<file path="src/rtl/shift_sub_divider.sv">
// 32-bit unsigned restoring divider: one quotient bit per clock, 32 iterations per result.
// A zero divisor skips the iterations and reports all-ones quotient and the dividend as remainder.
module shift_sub_divider (
    input  logic        clk,
    input  logic        reset_n,
    input  logic        i_start,
    input  logic [31:0] i_dividend,
    input  logic [31:0] i_divisor,
    output logic [31:0] o_quotient,
    output logic [31:0] o_remainder,
    output logic        o_busy,
    output logic        o_done,
    output logic        o_div_by_zero
);

    typedef enum logic [1:0] {IDLE, RUN, DONE} state_t;

    state_t      state;
    state_t      state_nxt;
    logic [4:0]  iter_cnt;
    logic [31:0] quo_q;
    logic [31:0] rem_q;
    logic [31:0] dvsr_q;
    logic        dbz_q;
    logic        accept;
    logic [32:0] step;

    // The remainder stays below the divisor, so a 33-bit trial difference
    // always fits and its top bit is the borrow.
    function automatic logic [32:0] div_step(input logic [31:0] rem,
                                             input logic        msb,
                                             input logic [31:0] dvsr);
        logic [32:0] shifted;
        logic [32:0] trial;
        shifted = {rem, msb};
        trial   = shifted - {1'b0, dvsr};
        if (!trial[32])
            div_step = {trial[31:0], 1'b1};
        else
            div_step = {shifted[31:0], 1'b0};
    endfunction

    assign accept = (state == IDLE) && i_start;
    assign step   = div_step(rem_q, quo_q[31], dvsr_q);

    always_ff @(posedge clk or negedge reset_n) begin
        if (!reset_n)
            state <= IDLE;
        else
            state <= state_nxt;
    end

    always_comb begin
        state_nxt = state;
        case (state)
            IDLE: if (i_start) state_nxt = (i_divisor == 32'd0) ? DONE : RUN;
            RUN:  if (iter_cnt == 5'd31) state_nxt = DONE;
            DONE: state_nxt = IDLE;
            default: state_nxt = IDLE;
        endcase
    end

    always_comb begin
        o_busy = 1'b0;
        o_done = 1'b0;
        case (state)
            RUN:  o_busy = 1'b1;
            DONE: o_done = 1'b1;
            default: ;
        endcase
    end

    // {rem_q, quo_q} is a single 64-bit shift register; quo_q starts as the dividend.
    always_ff @(posedge clk or negedge reset_n) begin
        if (!reset_n) begin
            iter_cnt <= 5'd0;
            quo_q    <= 32'd0;
            rem_q    <= 32'd0;
            dvsr_q   <= 32'd0;
            dbz_q    <= 1'b0;
        end else if (accept) begin
            iter_cnt <= 5'd0;
            dvsr_q   <= i_divisor;
            if (i_divisor == 32'd0) begin
                quo_q <= 32'hFFFF_FFFF;
                rem_q <= i_dividend;
                dbz_q <= 1'b1;
            end else begin
                quo_q <= i_dividend;
                rem_q <= 32'd0;
                dbz_q <= 1'b0;
            end
        end else if (state == RUN) begin
            rem_q    <= step[32:1];
            quo_q    <= {quo_q[30:0], step[0]};
            iter_cnt <= iter_cnt + 5'd1;
        end
    end

    assign o_quotient    = quo_q;
    assign o_remainder   = rem_q;
    assign o_div_by_zero = dbz_q;

endmodule

</file>
<file path="config.mk">
export PLATFORM = asap7
export DESIGN_NAME = shift_sub_divider
export DESIGN_NICKNAME = d
export VERILOG_FILES = /design/src/rtl/shift_sub_divider.sv
export SDC_FILE = /design/constraint.sdc
export NUM_CORES = 1
export LEC_CHECK = 0
export CAP_MARGIN = 25
export CORE_MARGIN = 1.2
export CORE_UTILIZATION = 30
export CORNER = TC
export DETAILED_ROUTE_END_ITERATION = 16
export DONT_BUFFER_PORTS = 1
export SLEW_MARGIN = 20
export SYNTH_ARGS = -nofsm -noshare
export SYNTH_HDL_FRONTEND = slang
export SYNTH_SLANG_ARGS = --single-unit
</file>
<file path="constraint.sdc">
# times in ps, capacitances in fF
create_clock -name clk -period 930 [get_ports clk]
set_clock_uncertainty 15 [all_clocks]
set_input_delay 186 -clock clk [delete_from_list [all_inputs] [get_ports clk]]
set_output_delay 186 -clock clk [all_outputs]
set_load 3 [all_outputs]
</file>
Word level (Yosys, flattened, before mapping)
Index checks and enable logic that the tools add are counted.
{ "word_totals": {"register_bits": 104, "latchBits": 0, "ram_bits": 0, "mem_bits_ro": 0, "out_inout_bits": 67, "wordCells": 34, "mem_count": 0} }
{ "classes": {"addsub": 2, "multipliers": 0, "div_mod_pow": 0, "n_lt_le_gt_ge": 0, "eq_ne": 5, "shifts": 0, "mux": 16, "bitwise_logic": 0, "reduce_logical": 5} }
{ "ops": {"columns": ["operator", "n"], "rows": [
  ["32-bit 2-to-1 mux", 6],
  ["33-bit 2-to-1 mux", 1],
  ["33-bit by 32-bit subtractor with 33-bit output", 1],
  ["32-bit logical NOT", 1],
  ["5-bit 2-to-1 mux", 2],
  ["2-bit 2-to-1 mux", 3],
  ["5-bit by 1-bit adder with 5-bit output (second input constant)", 1],
  ["5-bit == test (second input constant)", 1],
  ["2-bit != test (second input constant)", 2],
  ["2-bit one-hot mux with 2 select lines", 1],
  ["1-bit 2-to-1 mux", 3],
  ["2-bit by 1-bit == test with 1-bit output (second input constant)", 1],
  ["2-bit == test (second input constant)", 1],
  ["2-bit logical NOT", 1],
  ["2-bit AND reduction", 1],
  ["2-bit nonzero test", 1],
  ["1-bit logical AND", 1]
]} }

Depth between registers and ports, before layout
Gate-level depths: netlist (run 1).
{ "logic_depth": {"depth_word": 4, "depth_mapped": 14, "ltp_nobuf": 12} }

Least setup slack after synthesis (run 1)
No wires, ideal clock.
{ "synth_timing": {"kind": "in2reg", "startpoint": "input i_divisor[19]", "endpoint": "register rem_q[27] (netlist: o_remainder[27])", "arrival_ps": 435.2, "t_required_ps": 893.8, "slack_ps": 458.6, "path_stages": 8, "path_cell_list": "OR4x1 OR5x1 OR3x1 NOR2x1 AND2x2 BUFx2 AO21x1 AO221x1"} }
{ "synth_between": {"elab_chain_cells": 3} }
{ "synth_lines": {"columns": ["element", "line_no", "rtl"], "rows": [
  ["from (decl)", "8", "input logic [31:0] i_divisor,"],
  ["32-bit logical NOT", "84", "if (i_divisor == 32'd0) begin"],
  ["32-bit 2-to-1 mux", "84", null],
  ["32-bit 2-to-1 mux", "81", "end else if (accept) begin"],
  ["to (signal assigned)", "86", "rem_q <= i_dividend;"],
  ["to (signal assigned)", "94", "rem_q <= step[32:1];"],
  ["to (decl)", "22", "logic [31:0] rem_q;"]
]} }
No other way between the ends.
A chain may end at the register's enable or synchronous reset.

Final worst setup path (run 1)
{ "layout_timing": {"startpoint": "register quo_q[31] (netlist: o_quotient[31])", "endpoint": "register rem_q[13] (netlist: o_remainder[13])"} }
{ "layout_between": {"elab_chain_cells": 4} }
{ "layout_lines": {"columns": ["element", "line_no", "rtl"], "rows": [
  ["from (decl)", "21", "logic [31:0] quo_q;"],
  ["from (signal assigned)", "89", "quo_q <= i_dividend;"],
  ["from (signal assigned)", "95", "quo_q <= {quo_q[30:0], step[0]};"],
  ["33-bit by 32-bit subtractor with 33-bit output", "36", "trial = shifted - {1'b0, dvsr};"],
  ["33-bit 2-to-1 mux", "37", "if (!trial[32])"],
  ["32-bit 2-to-1 mux", "93", "end else if (state == RUN) begin"],
  ["32-bit 2-to-1 mux", "81", null]
]} }
No other way between the ends. The select of a mux whose other input is x is not followed.

==> Implementation_results.wiki, run 1 <==
{| class="wikitable"
! Metric !! Value
|-
| Fraction of layout cells with a size suffix above 1 || 32.67%
|-
| Data required, critical path || 969 ps
|-
| Via count of the first global-routing pass || 7960
|-
| Crit path kind || reg -> reg
|-
| CTS hold repair buffers || 0
|-
| Run status || complete, no violations
|-
| Number of maximum-capacitance constraint violations || 0
|-
| Final net count || 1061
|-
| CTS Buf Count || 9
|-
| Final count of pins violating max slew || 0
|-
| HPWL reported at the end of detailed placement || 2598 µm
|-
| Async set-or-reset flop fraction in the synthesized netlist || 100.0%
|-
| Post-synthesis area per instance || 0.1316 µm²
|-
| Sinks on the clock net || 104
|-
| Achievable Freq || 1836 MHz
|-
| Die Span X || 22.51 µm
|-
| Length of routed wiring on M2 || 1227 µm
|-
| Number of nets with antenna violations after routing || 0
|-
| Sort of element at the end of the critical path || flip-flop
|-
| Port Buffers || 0
|-
| Wire length of the first global-routing pass || 4939 µm
|-
| Die H || 22.51 µm
|-
| Unrepaired setup endpoints after global routing || false
|-
| Overall via count from detail_route || 8997
|-
| Maximum cell stage delay along the critical path || 87 ps
|-
| P&R area growth vs syn || 6.631%
|-
| Netlist Area Pre-Place || 121.4 µm²
|-
| Shortest period the worst path allows || 544.6 ps
|-
| GRT Total Usage || 7.952%
|-
| Number of distinct standard cells referenced by the synthesized netlist || 43
|-
| Cell repeated most along the worst path || OA21x2_ASAP7_75t_R
|-
| Setup fix buffers added after clock tree synthesis || 0
|-
| Mean number of vias per cell || 7.865
|-
| WL M4 || 465 µm
|-
| Largest fanout on the critical path || 42
|-
| Worst-path cell with the longest stage delay || XNOR2x2_ASAP7_75t_R
|-
| Hold Vio Cnt, Final || 0
|-
| Post-Syn Instances || 922
|-
| Max clock buf depth || 2
|-
| Hold Crit Class || reg -> reg
|-
| CTS tree || built
|-
| Count of unresolved DRC violations after routing || 0
|-
| Largest net degree at the start of global routing || 105
|-
| Worst skew pair latency || 73 ps
|-
| First DRT Iteration DRCs || 248
|-
| Number of synthesis warnings || 1
|-
| M3 routed wirelength || 1549 µm
|-
| Headroom to the max-slew limit || 27.81%
|-
| Clock transition time at the flip-flop clock pins of the worst setup and hold paths || 33 ps
|-
| Number of fillers in the final layout || 1941
|-
| Wire length after detailed routing || 3386 µm
|-
| Util after Layout || 32.77%
|-
| Sequential-to-total area share from yosys stat || 32.48%
|-
| Number of resized instances in the post-cts repair step || 0
|-
| Overflow after GRT || 0
|-
| Total negative setup slack || 0 ps
|-
| Worst endpoint data arrival time || 584 ps
|-
| Rows || 73
|-
| Number of diodes added for antenna fixing || 0
|-
| Final clock period utilization by the worst path || 58.56%
|-
| Flip-flop and latch count after synthesis || 104
|-
| Main flop type after synthesis || DFFASRHQNx1_ASAP7_75t_R
|-
| Die Footprint || 506.8 µm²
|-
| Crit path launch type || flip-flop
|-
| Slew at the pin with the worst max-slew slack || 231.0 ps
|-
| Number of top-level design ports || 134
|-
| CP cell instances || AND2x2 > FAx1 > MAJx2 > OA211x2 > OAI21x1 > OA21x2 > OA21x2 > XNOR2x2 > AND3x1 > XNOR2x1 > AO221x2
|-
| Wire per inst || 2.960 µm
|-
| Final setup violation count || 0
|-
| Number of H-tree branching levels || 3
|-
| Final weighted congestion in routability-driven placement || 0.5680
|-
| Initial DRT Pass Iterations || 4
|-
| Core Footprint || 394.9 µm²
|-
| Initial core utilization || 30.74%
|-
| CTS root buffer || BUFx4_ASAP7_75t_R
|}
==> path summary, 6_finish.rpt <==
path	end	startpoint	depth (start not counted)	slack [ps]
worst max-delay path	o_remainder[13]	o_quotient[31]	11	385
worst min-delay path	iter_cnt[3]	iter_cnt[3]	1	47
worst max register to register	o_remainder[13]	o_quotient[31]	11	385
worst min register to register	iter_cnt[3]	iter_cnt[3]	1	47
max in group asynchronous	o_quotient[18]	reset_n	1	743
min in group asynchronous	dvsr_q[21]	reset_n	0	70
==> layout make-up <==
| type | instances | area [µm²] | area share [%] |
|---|---|---|---|
| timing repair buffer | 9 | 1.604 | 1.239 |
| tie | 104 | 4.549 | 3.515 |
| multi-input combinational | 659 | 73.06 | 56.46 |
| inverter | 106 | 4.768 | 3.684 |
| sequential | 104 | 39.42 | 30.46 |
| clock inverter | 5 | 0.4811 | 0.3718 |
| clock buffer | 11 | 1.268 | 0.9802 |
| tap | 146 | 4.257 | 3.290 |
==> synth_stat cells (13+ instances only) <==
| cell | n | share of area, % |
|---|---|---|
| INVx1_ASAP7_75t_R | 98 | 3.5 |
| XNOR2x1_ASAP7_75t_R | 17 | 2.5 |
| XNOR2x2_ASAP7_75t_R | 47 | 6.2 |
| OR2x2_ASAP7_75t_R | 13 | 0.94 |
| BUFx2_ASAP7_75t_R | 44 | 2.6 |
| NOR2x1_ASAP7_75t_R | 20 | 1.4 |
| AOI21x1_ASAP7_75t_R | 14 | 1.3 |
| OR3x1_ASAP7_75t_R | 71 | 5.1 |
| OA211x2_ASAP7_75t_R | 13 | 1.2 |
| NAND2x1_ASAP7_75t_R | 41 | 3.0 |
| AND2x2_ASAP7_75t_R | 97 | 7.0 |
| OA21x2_ASAP7_75t_R | 82 | 6.9 |
| DFFASRHQNx1_ASAP7_75t_R | 104 | 32 |
| AND3x1_ASAP7_75t_R | 21 | 1.5 |
| AO221x1_ASAP7_75t_R | 22 | 2.6 |
| AO21x1_ASAP7_75t_R | 78 | 5.6 |
==> registers in the layout, summed over array words and instances (netlist names) <==
| register | flops |
|---|---|
| state | 2 |
| iter_cnt | 5 |
| dvsr_q | 32 |
| o_div_by_zero | 1 |
| o_quotient | 32 |
| o_remainder | 32 |
==> layout by cell type, fill, tap and decap left out, types with 6 or more instances in the layout <==
master / count
OR2x2_ASAP7_75t_R: 13
AOI211x1_ASAP7_75t_R: 9
INVx2_ASAP7_75t_R: 9
NAND2x1_ASAP7_75t_R: 41
XOR2x2_ASAP7_75t_R: 6
NOR2x1_ASAP7_75t_R: 20
OA33x2_ASAP7_75t_R: 6
DFFASRHQNx1_ASAP7_75t_R: 104
OA21x2_ASAP7_75t_R: 82
AND3x1_ASAP7_75t_R: 21
INVx1_ASAP7_75t_R: 97
AO32x1_ASAP7_75t_R: 11
OR4x1_ASAP7_75t_R: 7
BUFx3_ASAP7_75t_R: 6
BUFx4_ASAP7_75t_R: 9
XNOR2x1_ASAP7_75t_R: 17
TIEHIx1_ASAP7_75t_R: 104
AO22x1_ASAP7_75t_R: 11
OA31x2_ASAP7_75t_R: 6
AND4x1_ASAP7_75t_R: 12
AOI21x1_ASAP7_75t_R: 14
AOI221x1_ASAP7_75t_R: 6
AO21x1_ASAP7_75t_R: 78
MAJx2_ASAP7_75t_R: 10
OAI21x1_ASAP7_75t_R: 12
OA211x2_ASAP7_75t_R: 13
OR3x1_ASAP7_75t_R: 71
AO221x1_ASAP7_75t_R: 22
AND2x2_ASAP7_75t_R: 97
NAND3x1_ASAP7_75t_R: 7
XNOR2x2_ASAP7_75t_R: 47
==> stage by stage <==
| step | cell area [µm²] | setup slack [ps] | cells | hold slack, ps |
|---|---|---|---|---|
| after floorplan | 125.9 | 458.6 | 1025 | 45.17 |
| after global placement | 126.6 | 351.7 | 1125 | 47.52 |
| after detailed placement | 126.6 | 347.5 | 1125 | 48.62 |
| after CTS | 128.3 | 389.1 | 1141 | 47.33 |
| after global routing | 129.4 | 372.0 | 1144 | 50.36 |
| final | 129.4 | 385.4 | 1144 | 47.15 |
==> worst max-delay path, delay by kind of cell, from the launching register on <==
kind            cells  cell delay [ps]
compound gates      5              166
fa+ha+maj           2               62
flops               1               81
simple gates        2               81
xor+xnor            2              110
==> logic make-up after synthesis <==
family | share of synthesized area, %
xor+xnor | 9.455
flops | 32.48
other cells | 0.03604
buf+inv | 7.280
simple gates | 21.67
fa+ha+maj | 1.249
compound gates | 27.82
==> layer usage <==
metal / up-vias / GRT usage (%) / share of wire [%]
M3: 563 / 15.10 / 46
M2: 5114 / 17.25 / 36
M1: 3226 / - / -
M4: 94 / 4.586 / 14
M5: 0 / 2.123 / 4.2
M7: - / 0 / 0
M6: 0 / 0 / 0
Power of run 1 is left out: the tool's default activity adds up to more than one toggle a clock period on the data nets, which glitch-free logic cannot reach.
==> run 2: changes to the inputs <==
==> constraint.sdc (replaced) <==
# times in ps, capacitances in fF
create_clock -name clk -period 480 [get_ports clk]
set_clock_uncertainty 15 [all_clocks]
set_input_delay 96 -clock clk [delete_from_list [all_inputs] [get_ports clk]]
set_output_delay 96 -clock clk [all_outputs]
set_load 3 [all_outputs]
==> Implementation_results.wiki, run 2 (synthesis gave the netlist of run 1 again) <==
{| class="wikitable"
! Metric !! Value
|-
| Crit path launch type || flip-flop
|-
| Worst endpoint data arrival time || 499 ps (-84 ps)
|-
| Data required, critical path || 517 ps (-453 ps)
|-
| Number of maximum-capacitance constraint violations || 0 (unchanged)
|-
| Final count of pins violating max slew || 0 (unchanged)
|-
| Clock transition time at the flip-flop clock pins of the worst setup and hold paths || 34 ps (about the same)
|-
| Commonest cells after routing, fill and taps aside || 104 x DFFASRHQNx1_ASAP7_75t_R, 104 x TIEHIx1_ASAP7_75t_R, 97 x INVx1_ASAP7_75t_R, 97 x AND2x2_ASAP7_75t_R, 82 x OA21x2_ASAP7_75t_R
|-
| CTS tree || built
|-
| Sinks on the clock net || 104 (unchanged)
|-
| Length of routed wiring on M2 || 1341 µm (+9.3%)
|-
| CTS Buf Count || 9 (unchanged)
|-
| Initial DRT Pass Iterations || 4 (unchanged)
|-
| Number of diodes added for antenna fixing || 0 (unchanged)
|-
| Setup fix buffers added after clock tree synthesis || 0 (unchanged)
|-
| WL M4 || 457 µm (-1.7%)
|-
| Number of H-tree branching levels || 3 (unchanged)
|-
| M3 routed wirelength || 1546 µm (-0.19%)
|-
| Worst skew pair latency || 71 ps (-2 ps)
|-
| Via count of the first global-routing pass || 8135 (+2.2%)
|-
| CP cell instances || INVx1 > AND2x2 > FAx1 > MAJx2 > OA211x2 > OAI21x1 > OA21x2 > OA21x2 > XNOR2x2 > BUFx6f > AND3x1 > XNOR2x1 > AO221x2
|-
| Overflow after GRT || 0 (unchanged)
|-
| CTS root buffer || BUFx4_ASAP7_75t_R
|-
| Core Footprint || 394.9 µm² (unchanged)
|-
| Largest fanout on the critical path || 25 (-40%)
|-
| Slew at the pin with the worst max-slew slack || 209.0 ps (-22.01 ps)
|-
| Overall via count from detail_route || 9334 (+3.7%)
|-
| Final net count || 1100 (+3.7%)
|-
| Port Buffers || 0 (unchanged)
|-
| Cell repeated most along the worst path || OA21x2_ASAP7_75t_R
|-
| Wire length after detailed routing || 3511 µm (+3.7%)
|-
| CTS hold repair buffers || 1 (+1)
|-
| Final clock period utilization by the worst path || 96.42% (+38 points)
|-
| Maximum cell stage delay along the critical path || 60 ps (-26 ps)
|-
| Total negative setup slack || 0 ps (unchanged)
|-
| Sort of element at the end of the critical path || flip-flop
|-
| Fraction of layout cells with a size suffix above 1 || 35.20% (+2.5 points)
|-
| Non-Filler Cell Area, Final || 132.8 µm² (+2.6%)
|-
| Mean number of vias per cell || 7.890 (+0.33%)
|-
| Count of unresolved DRC violations after routing || 0 (unchanged)
|-
| P&R area growth vs syn || 9.430%
|-
| Shortest period the worst path allows || 462.8 ps (-81.74 ps)
|-
| Die Footprint || 506.8 µm² (unchanged)
|-
| Achievable Freq || 2161 MHz (+18%)
|-
| Headroom to the max-slew limit || 34.69% (+6.9 points)
|-
| Worst-path cell with the longest stage delay || DFFASRHQNx1_ASAP7_75t_R
|-
| Wire per inst || 2.968 µm (+0.27%)
|-
| HPWL reported at the end of detailed placement || 2701 µm (+3.9%)
|-
| Initial core utilization || 30.74% (unchanged)
|-
| Number of nets with antenna violations after routing || 0 (unchanged)
|-
| Hold Vio Cnt, Final || 0 (unchanged)
|-
| Largest net degree at the start of global routing || 105 (unchanged)
|-
| Cell class contributing the biggest share of worst-path delay || compound AO/OA/AOI/OAI gates
|-
| Number of buffer and inverter instances along the worst setup path || 2 (+2)
|-
| Crit path kind || reg -> reg
|-
| Standard cell area after detailed placement || 130.2 µm² (+2.9%)
|-
| Hold Crit Class || in -> reg
|-
| Run status || complete, no violations
|-
| Max clock buf depth || 2 (unchanged)
|-
| Rows || 73 (unchanged)
|-
| Final weighted congestion in routability-driven placement || 0.5844 (+2.9%)
|-
| First DRT Iteration DRCs || 332 (+34%)
|-
| Number of top-level design ports || 134 (unchanged)
|-
| Die H || 22.51 µm (unchanged)
|-
| Unrepaired setup endpoints after global routing || false
|-
| Wire length of the first global-routing pass || 5067 µm (+2.6%)
|-
| Final setup violation count || 0 (unchanged)
|-
| GRT Total Usage || 8.133% (+0.18 points)
|-
| Die Span X || 22.51 µm (unchanged)
|-
| Number of fillers in the final layout || 1903 (-2.0%)
|}
-- run 2: final timing paths --
| check | cells past startpoint | slack [ps] | startpoint | end |
|---|---|---|---|---|
| hold / removal | 1 | 8 | i_divisor[23] | dvsr_q[23] |
| max in group asynchronous | 2 | 342 | reset_n | dvsr_q[15] |
| hold reg to reg | 1 | 47 | iter_cnt[3] | iter_cnt[3] |
| setup reg to reg | 13 | 17 | dvsr_q[0] | o_remainder[13] |
| setup / recovery | 13 | 17 | dvsr_q[0] | o_remainder[13] |
| min in group asynchronous | 1 | 12 | reset_n | dvsr_q[31] |
-- run 2: routing by layer --
metal  part of all wire [%]  track usage [%]
M7                        0                0
M6                        0                0
M5                      4.7            2.644
M4                       13            3.786
M3                       44            14.79
M2                       38            18.84
-- run 2: per-stage QoR --
stage               instances  setup WS (ps)  util [%]  hold WS, ps
CTS                      1180          16.90     33.49        5.233
finish                   1183          17.16     33.63        7.805
global route             1183          4.127     33.63        1.995
global placement         1163          27.09     32.97        47.51
floorplan                1025          40.29         -        45.17
detailed placement       1163          23.51     32.97        48.37
-- run 2: layout make-up --
| class | count | area [µm²] | share of cell area (%) |
|---|---|---|---|
| tie cells | 104 | 4.549 | 3.425 |
| well taps | 146 | 4.257 | 3.206 |
| clock inverters | 5 | 0.6853 | 0.5160 |
| inverters | 106 | 4.768 | 3.590 |
| flip-flops and latches | 104 | 39.42 | 29.68 |
| repair buffers | 48 | 4.899 | 3.689 |
| multi-input cells | 659 | 73.06 | 55.01 |
| clock buffers | 11 | 1.166 | 0.8783 |
Power of run 2 is left out for the same reason.
==> run 3: changes to the inputs <==
--- a/config.mk
+++ b/config.mk
@@ -7,10 +7,12 @@
 export LEC_CHECK = 0
 export CAP_MARGIN = 25
 export CORE_MARGIN = 1.2
-export CORE_UTILIZATION = 30
+export CORE_UTILIZATION = 50
 export CORNER = TC
+export CTS_CLUSTER_SIZE = 40
 export DETAILED_ROUTE_END_ITERATION = 16
 export DONT_BUFFER_PORTS = 1
+export PLACE_DENSITY = 0.7
 export SLEW_MARGIN = 20
 export SYNTH_ARGS = -nofsm -noshare
 export SYNTH_HDL_FRONTEND = slang
==> Implementation_results.wiki, run 3 (synthesis gave the netlist of run 1 again) <==
{| class="wikitable"
! Metric !! Value
|-
| Multi-input gate area in the final layout || 73.06 µm² (unchanged)
|-
| Achievable Freq || 2150 MHz (-0.50%)
|-
| Sinks on the clock net || 104 (unchanged)
|-
| Area taken by flip-flops and latches || 39.42 µm² (unchanged)
|-
| Wire length after detailed routing || 3005 µm (-14%)
|-
| Final count of pins violating max slew || 0 (unchanged)
|-
| Number of diodes added for antenna fixing || 0 (unchanged)
|-
| Largest fanout on the critical path || 13 (-48%)
|-
| HPWL reported at the end of detailed placement || 2334 µm (-14%)
|-
| Number of fillers in the final layout || 1289 (-32%)
|-
| Crit path kind || reg -> reg
|-
| Setup ws final || 14.82 ps (-2.346 ps)
|-
| CTS tree || built
|-
| Total negative setup slack || 0 ps (unchanged)
|-
| Overall via count from detail_route || 9319 (-0.16%)
|-
| Hold Crit Class || in -> reg
|-
| Rows || 57 (-22%)
|-
| Data required, critical path || 516 ps (about the same)
|-
| CP cell instances || INVx1 > AND2x2 > FAx1 > MAJx2 > OA211x2 > OAI21x1 > OA21x2 > OA21x2 > XNOR2x2 > BUFx6f > BUFx6f > AOI211x1 > OA33x2
|-
| Die H || 17.98 µm (-20%)
|-
| Unrepaired setup endpoints after global routing || false
|-
| DP Worst Slack || 15.30 ps (-8.210 ps)
|-
| Initial DRT Pass Iterations || 4 (unchanged)
|-
| Reg-to-reg startpoint || dvsr_q[0]
|-
| Shortest period the worst path allows || 465.2 ps (+2.346 ps)
|-
| Via count of the first global-routing pass || 7923 (-2.6%)
|-
| Hold Vio Cnt, Final || 0 (unchanged)
|-
| Worst endpoint data arrival time || 502 ps (+2 ps)
|-
| Worst skew pair latency || 70 ps (about the same)
|-
| Max clock buf depth || 2 (unchanged)
|-
| Headroom to the max-slew limit || 35.97% (+1.3 points)
|-
| Core Footprint || 238.5 µm² (-40%)
|-
| Overflow after GRT || 0 (unchanged)
|-
| Wire per inst || 2.582 µm (-13%)
|-
| Hold_sp || i_divisor[10]
|-
| Final setup violation count || 0 (unchanged)
|-
| Number of maximum-capacitance constraint violations || 0 (unchanged)
|-
| Crit path launch type || flip-flop
|-
| Final net count || 1113 (+1.2%)
|-
| Number of nets with antenna violations after routing || 0 (unchanged)
|-
| Initial core utilization || 50.88% (+20 points)
|-
| Cells on Worst Hold Path || 1 (unchanged)
|-
| First DRT Iteration DRCs || 281 (-15%)
|-
| Wire length of the first global-routing pass || 4466 µm (-12%)
|-
| Fraction of layout cells with a size suffix above 1 || 36.00% (+0.80 points)
|-
| Die Span X || 17.98 µm (-20%)
|-
| Worst Setup SP || dvsr_q[0]
|-
| Maximum cell stage delay along the critical path || 60 ps (about the same)
|-
| Port Buffers || 0 (unchanged)
|-
| Mean number of vias per cell || 8.006 (+1.5%)
|-
| Run status || complete, no violations
|-
| Die Footprint || 323.2 µm² (-36%)
|-
| P&R area growth vs syn || 9.563%
|-
| Depth of the worst register-to-register path || 13 (unchanged)
|-
| GRT Total Usage || 10.94% (+2.8 points)
|-
| Number of H-tree branching levels || 3 (unchanged)
|-
| CTS Buf Count || 9 (unchanged)
|-
| Final weighted congestion in routability-driven placement || 0.6093 (+4.3%)
|-
| Commonest cells after routing, fill and taps aside || 104 x DFFASRHQNx1_ASAP7_75t_R, 104 x TIEHIx1_ASAP7_75t_R, 97 x INVx1_ASAP7_75t_R, 97 x AND2x2_ASAP7_75t_R, 82 x OA21x2_ASAP7_75t_R
|-
| CTS root buffer || BUFx4_ASAP7_75t_R
|-
| Sort of element at the end of the critical path || flip-flop
|-
| Number of top-level design ports || 134 (unchanged)
|-
| Largest net degree at the start of global routing || 105 (unchanged)
|-
| Clock transition time at the flip-flop clock pins of the worst setup and hold paths || 35 ps (about the same)
|-
| Slew at the pin with the worst max-slew slack || 204.9 ps (-4.122 ps)
|-
| Final clock period utilization by the worst path || 96.91% (+0.49 points)
|-
| Worst-path cell with the longest stage delay || DFFASRHQNx1_ASAP7_75t_R
|-
| Count of unresolved DRC violations after routing || 0 (unchanged)
|}
-- run 3: changes by cell type in the layout (fill, tap and decap cells not counted) --
cell	previous run	this run
BUFx2_ASAP7_75t_R	3	0
BUFx24_ASAP7_75t_R	1	0
BUFx3_ASAP7_75t_R	39	55
BUFx8_ASAP7_75t_R	2	3
CKINVDCx5p33_ASAP7_75t_R	1	2
INVx3_ASAP7_75t_R	1	3
INVx4_ASAP7_75t_R	2	0
INVx6_ASAP7_75t_R	1	0
-- run 3: critical path, delay by kind of cell, from the launching register on --
kind	cells	cell delay, ps
xor+xnor	1	46
compound gates	6	163
fa+ha+maj	2	67
buf+inv	3	66
flops	1	60
simple gates	1	25
-- run 3: layer usage --
metal	GRT usage, %	vias to the layer above	part of all wire [%]	routed length [µm]
M7	0	-	0	0
M4	2.940	104	14	418
M1	-	3326	-	-
M6	0	0	0.033	1
M2	27.85	5162	38	1128
M3	19.56	723	43	1300
M5	3.794	4	5.2	156
-- run 3: layout make-up --
type,count,share of cell area (%)
multi-input cells,659,54.95
inverters,106,3.586
flip-flops and latches,104,29.65
well taps,114,2.500
repair buffers,61,4.298
tie cells,104,3.421
clock inverters,5,0.6469
clock buffers,11,0.9539
-- run 3: timing repair --
item | in CTS | in global routing
setup buffers | 0 | 1
endpoints found under the hold margin | 104 | 0
hold buffers | 1 | 0
endpoints found under the setup margin | 0 | 9
-- run 3: path summary, 6_finish.rpt --
check	to	slack [ps]
worst min register to register	iter_cnt[3]	46
worst max-delay path	o_remainder[21]	15
max in group asynchronous	dvsr_q[30]	366
min in group asynchronous	o_div_by_zero	22
worst min-delay path	dvsr_q[10]	9
worst max register to register	o_remainder[21]	15
-- run 3: stage by stage --
step                instance area, µm²  cells  util, %  hold slack [ps]
floorplan                        125.9   1025        -            45.17
global placement                 130.6   1146    54.75            46.59
detailed placement               130.6   1146    54.75            48.08
CTS                              132.9   1163    55.71            7.702
global route                     133.0   1164    55.75            4.727
finish                           133.0   1164    55.75            8.512
Power of run 3 is left out for the same reason.
